[src/rtl/regfile.sv]
`default_nettype none
//==============================================================================
// Module  : regfile
// Brief   : 32x32 register file with busy scoreboard, write bypass and a
//           registered valid/ready operand stage.
// Rev     : 1.0
//==============================================================================
module regfile (
    input  logic        clk,
    input  logic        rst_n,
    input  logic        i_wen,
    input  logic [4:0]  i_waddr,
    input  logic [31:0] i_wdata,
    input  logic        i_decoder_valid,
    output logic        o_regfile_ready,
    input  logic [4:0]  i_rs1_addr,
    input  logic [4:0]  i_rs2_addr,
    input  logic        i_claim_en,
    input  logic [4:0]  i_rd_addr,
    input  logic        i_flush,
    output logic        o_regfile_valid,
    input  logic        i_executor_ready,
    output logic [31:0] o_rs1_data,
    output logic [31:0] o_rs2_data
);

    logic [31:0] w_regs [0:31];
    logic [31:0] r_busy;
    logic [31:0] w_busy_next;
    logic        r_valid;
    logic [31:0] r_rs1_data;
    logic [31:0] r_rs2_data;

    logic        w_wr_en;
    logic        w_byp1;
    logic        w_byp2;
    logic        w_hz1;
    logic        w_hz2;
    logic        w_accept;
    logic [31:0] w_src1;
    logic [31:0] w_src2;

    // x0 never gets storage; it is hardwired to zero.
    assign w_wr_en   = i_wen && (i_waddr != 5'd0);
    assign w_regs[0] = 32'd0;

    generate
        for (genvar gi = 1; gi < 32; gi++) begin : g_reg
            logic [31:0] r_q;
            always_ff @(posedge clk or negedge rst_n) begin
                if (!rst_n) begin
                    r_q <= 32'd0;
                end else if (w_wr_en && (i_waddr == 5'(gi))) begin
                    r_q <= i_wdata;
                end
            end
            assign w_regs[gi] = r_q;
        end
    endgenerate

    // A writeback landing this cycle both resolves the hazard and feeds the operand.
    assign w_byp1 = w_wr_en && (i_waddr == i_rs1_addr);
    assign w_byp2 = w_wr_en && (i_waddr == i_rs2_addr);
    assign w_hz1  = r_busy[i_rs1_addr] && !w_byp1;
    assign w_hz2  = r_busy[i_rs2_addr] && !w_byp2;
    assign w_src1 = w_byp1 ? i_wdata : w_regs[i_rs1_addr];
    assign w_src2 = w_byp2 ? i_wdata : w_regs[i_rs2_addr];

    assign o_regfile_ready = rst_n && !i_flush && !w_hz1 && !w_hz2 &&
                             (!r_valid || i_executor_ready);
    assign w_accept        = i_decoder_valid && o_regfile_ready;

    // Clear before set so a same-cycle re-claim of the retiring index wins.
    always_comb begin
        w_busy_next = r_busy;
        if (i_flush) begin
            w_busy_next = 32'd0;
        end else begin
            if (w_wr_en) begin
                w_busy_next[i_waddr] = 1'b0;
            end
            if (w_accept && i_claim_en) begin
                w_busy_next[i_rd_addr] = 1'b1;
            end
        end
        w_busy_next[0] = 1'b0;
    end

    always_ff @(posedge clk or negedge rst_n) begin
        if (!rst_n) begin
            r_busy <= 32'd0;
        end else begin
            r_busy <= w_busy_next;
        end
    end

    always_ff @(posedge clk or negedge rst_n) begin
        if (!rst_n) begin
            r_valid    <= 1'b0;
            r_rs1_data <= 32'd0;
            r_rs2_data <= 32'd0;
        end else begin
            if (i_flush) begin
                r_valid <= 1'b0;
            end else if (w_accept) begin
                r_valid <= 1'b1;
            end else if (r_valid && i_executor_ready) begin
                r_valid <= 1'b0;
            end
            if (w_accept) begin
                r_rs1_data <= w_src1;
                r_rs2_data <= w_src2;
            end
        end
    end

    assign o_regfile_valid = r_valid;
    assign o_rs1_data      = r_rs1_data;
    assign o_rs2_data      = r_rs2_data;

endmodule
`default_nettype wire

[config.mk]
export PLATFORM = ihp-sg13g2
export DESIGN_NAME = regfile
export DESIGN_NICKNAME = d
export VERILOG_FILES = /design/src/rtl/regfile.sv
export SDC_FILE = /design/constraint.sdc
export NUM_CORES = 2
export LEC_CHECK = 0
export BUFFER_PORTS_ARGS = -buffer_cell sg13g2_buf_4
export CELL_PAD_IN_SITES_DETAIL_PLACEMENT = 1
export CELL_PAD_IN_SITES_GLOBAL_PLACEMENT = 1
export CORE_ASPECT_RATIO = 0.8
export CORE_MARGIN = 20
export CORE_UTILIZATION = 35
export DETAILED_ROUTE_END_ITERATION = 16
export PLACE_DENSITY_LB_ADDON = 0.1
export SETUP_SLACK_MARGIN = 0.5
export SLEW_MARGIN = 20
export SYNTH_ARGS = -nofsm -noshare
export SYNTH_HDL_FRONTEND = slang
export SYNTH_SLANG_ARGS = --single-unit
export TNS_END_PERCENT = 50
[constraint.sdc]
create_clock -name clk -period 2.6 [get_ports clk]
set_input_delay 0.52 -clock clk [delete_from_list [all_inputs] [get_ports clk]]
set_output_delay 0.52 -clock clk [all_outputs]
set_load 0.03 [all_outputs]
==> qor.txt <==
Status - finished, violations left
Failing checks - fanout limit
Worst skew pair latency - 0.44 ns
Dpl ws - -0.189 ns
Cell taking the most area after synthesis - dfrbpq_1
Io pins - 125
Largest net degree at the start of global routing - 17
WL/cell - 64.4 um
Die W - 655 um
Antenna-violating nets left - 0
Drt via density - 7.98
Die footprint - 0.349 mm^2
Number of global-route vias before repair - 44759
# fillers - 18516
RSZ-0062 raised after global routing - true
Area contributors post-synth - dfrbpq_1 (50%), mux2_1 (20%), mux4_1 (15%), o21ai_1 (1.7%), a221oi_1 (1.7%)
Crit Path Max Fanout - 8
CP Launch Type - primary input
Mean post-synth cell area - 24.5 um^2
Inserted Diodes - 0
Port Buf Inserts - 124
Simple-gate share of the synthesized area - 4.52%
Die Height - 532 um
Global route overflow - 0
CTS Buffer Depth - 4
Hpwl dp - 248000 um
Global-route wire length before repair - 447000 um
Via count - 40570
Nets - 5132
Syn nets - 4382
Critical Path AT - 1.70 ns
Drt first pass iters - 5
VDD IR max - 7.79 mV
Placer Congestion - 0.472
Number of H-tree levels - 5
Xor/xnor cell area share of the yosys netlist - 0.123%
CTS tree - done
Req. time, crit path - 2.08 ns
Worst slew pin tran - 0.544 ns
Tot GR Track Use - 11.9%
CTS clk-pin slew, worst paths - 0.02 ns
Yosys warns - 1
Final worst path period share - 85.5%
Commonest cells after routing, fill and taps aside - mux2_1 (1161), dfrbpq_1 (1081), buf_1 (668)
Hold-fix buffers at CTS - 0
Well tap count - 0
Initial core utilization - 35.3%
Cell area power density - 435 mW/mm^2
Fin worst setup slack - 0.377 ns
Min cycle time layout - 2.22 ns
Max-fanout violation count - 1
Compound-gate portion of the synthesized area - 5.58%
Most common cell after layout, fill and taps aside - mux2_1
Worst hold path type - register to register
Root Driver - buf_16
Number of setup violations in the final report - 0
Layout cell share with drive strength beyond 1 - 12.4%
Mux cell area share after synthesis - 34.6%
Metal4 WL post-DR - 6240 um
Uppermost layer routed - Metal5
Final hold vios - 0
Wl on Metal2 - 157000 um
Total power - 52400 uW
Placeable Area - 0.300 mm^2
Drt drc - 0
DRT iter0 DRCs - 2009
Clock Sinks - 1088
Synth-to-Final Area Change - 13.7%
Clock buffer count from CTS - 186
Setup_tns - 0 ns
Crit. End Element - primary output
Drt total wl - 328000 um
Largest family of logic cells by synthesized area - multiplexers
Worst hold slack - 0.299 ns
Slew HR - 78.3%
Netlist cell types - 30
Top cell type's share of synthesized area - 50.3%
WS Path Type - primary input to primary output
DR WL Metal3 - 164000 um
Mapped Cells - 4323
Row Count - 129
Seq cells post-synth - 1088
Total of max-cap violations - 0
Synthesized cell area - 0.106 mm^2
Register area share after synthesis - 50.3%
Post-route clock skew - 0.0114 ns
Highest Clock Rate - 450 MHz
Max-slew violation count - 0
Cell leakage power - 11.8 uW
Initial antenna violation count - 4
[worst max-delay path, cell delays in order]
cell      delay [ns]
buf_4           0.12
buf_4           0.14
mux4_1          0.23
mux2_1          0.12
nand2_1         0.06
a221oi_1        0.10
buf_2           0.12
nor4_2          0.15
buf_4           0.15
[flip-flops by register name, indices dropped and copies added, names as in the netlist]
register         flops
g.r_q              992
o_regfile_valid      1
o_rs1_data          32
o_rs2_data          32
r_busy              31
[Yosys cell counts]
cell and count:
a21oi_1 66, buf_8 17, nand3b_1 28, nor3_2 1, nand3_1 45, nand2_1 155, a221oi_1 124, and4_1 7
a22oi_1 154, a21o_1 3, nand2b_1 85, xor2_1 6, nor2b_1 53, nor3_1 18, buf_4 70, mux2_1 1161
dfrbpq_1 1088, and2_1 17, o21ai_1 199, inv_2 1, nor4_1 1, buf_1 241, or2_1 15, nor2_1 103
inv_1 27, nor4_2 2, buf_2 198, xnor2_1 3, nand4_1 25, mux4_1 410
[worst paths after layout]
check | startpoint | end | slack, ns | cells past startpoint
setup / recovery | i_rs1_addr[0] | o_regfile_ready | 0.38 | 9
hold / removal | g_reg[8].r_q[13] | g_reg[8].r_q[13] | 0.30 | 2
setup reg to reg | r_busy[9] | o_rs1_data[6] | 0.64 | 11
hold reg to reg | g_reg[8].r_q[13] | g_reg[8].r_q[13] | 0.30 | 2
max in group asynchronous | rst_n | g_reg[29].r_q[10] | 0.89 | 7
min in group asynchronous | rst_n | g_reg[13].r_q[9] | 0.57 | 2
[per-layer routing]
metal,GRT usage [%],up-vias
Metal1,-,19156
Metal5,0.0309,-
Metal3,21.7,624
Metal2,25.9,20775
Metal4,0.187,15
[layout make-up]
| cell class | count | area, um^2 | share of cell area (%) |
|---|---|---|---|
| inverters | 28 | 154 | 0.128 |
| clock inverters | 1 | 7.26 | 0.00603 |
| flip-flops and latches | 1088 | 53300 | 44.3 |
| repair buffers | 1088 | 10500 | 8.74 |
| multi-input cells | 2681 | 47500 | 39.5 |
| clock buffers | 196 | 8890 | 7.38 |
[power breakdown]
group          switching, uW  internal (uW)  total (uW)
clock network           5690          11000       16700
registers               1750          26900       28700
logic                   3050           3980        7040
total                  10500          41900       52400
[metrics by stage]
| step | cells | cell area (um^2) | util (%) |
|---|---|---|---|
| 3_3_place_gp | 4875 | 111000 | 37.2 |
| 5_1_grt | 5082 | 120000 | 40.2 |
| 3_5_place_dp | 4875 | 111000 | 37.2 |
| 6_report | 5082 | 120000 | 40.2 |
| 4_1_cts | 5078 | 120000 | 40.1 |
| 2_1_floorplan | 4323 | 106000 | - |
[timing repair]
action | CTS | global route
endpoints found under the setup margin | 8 | 54
endpoints found under the hold margin | 0 | 0
gates resized for setup | 12 | 3
pin swaps | 3 | 6
setup buffers | 6 | 4
[cell families after synthesis]
group | Yosys count
simple gates | 555
mux | 1571
compound gates | 546
flops | 1088
buf+inv | 554
xor+xnor | 9
(Power assumes the default switching activity.)
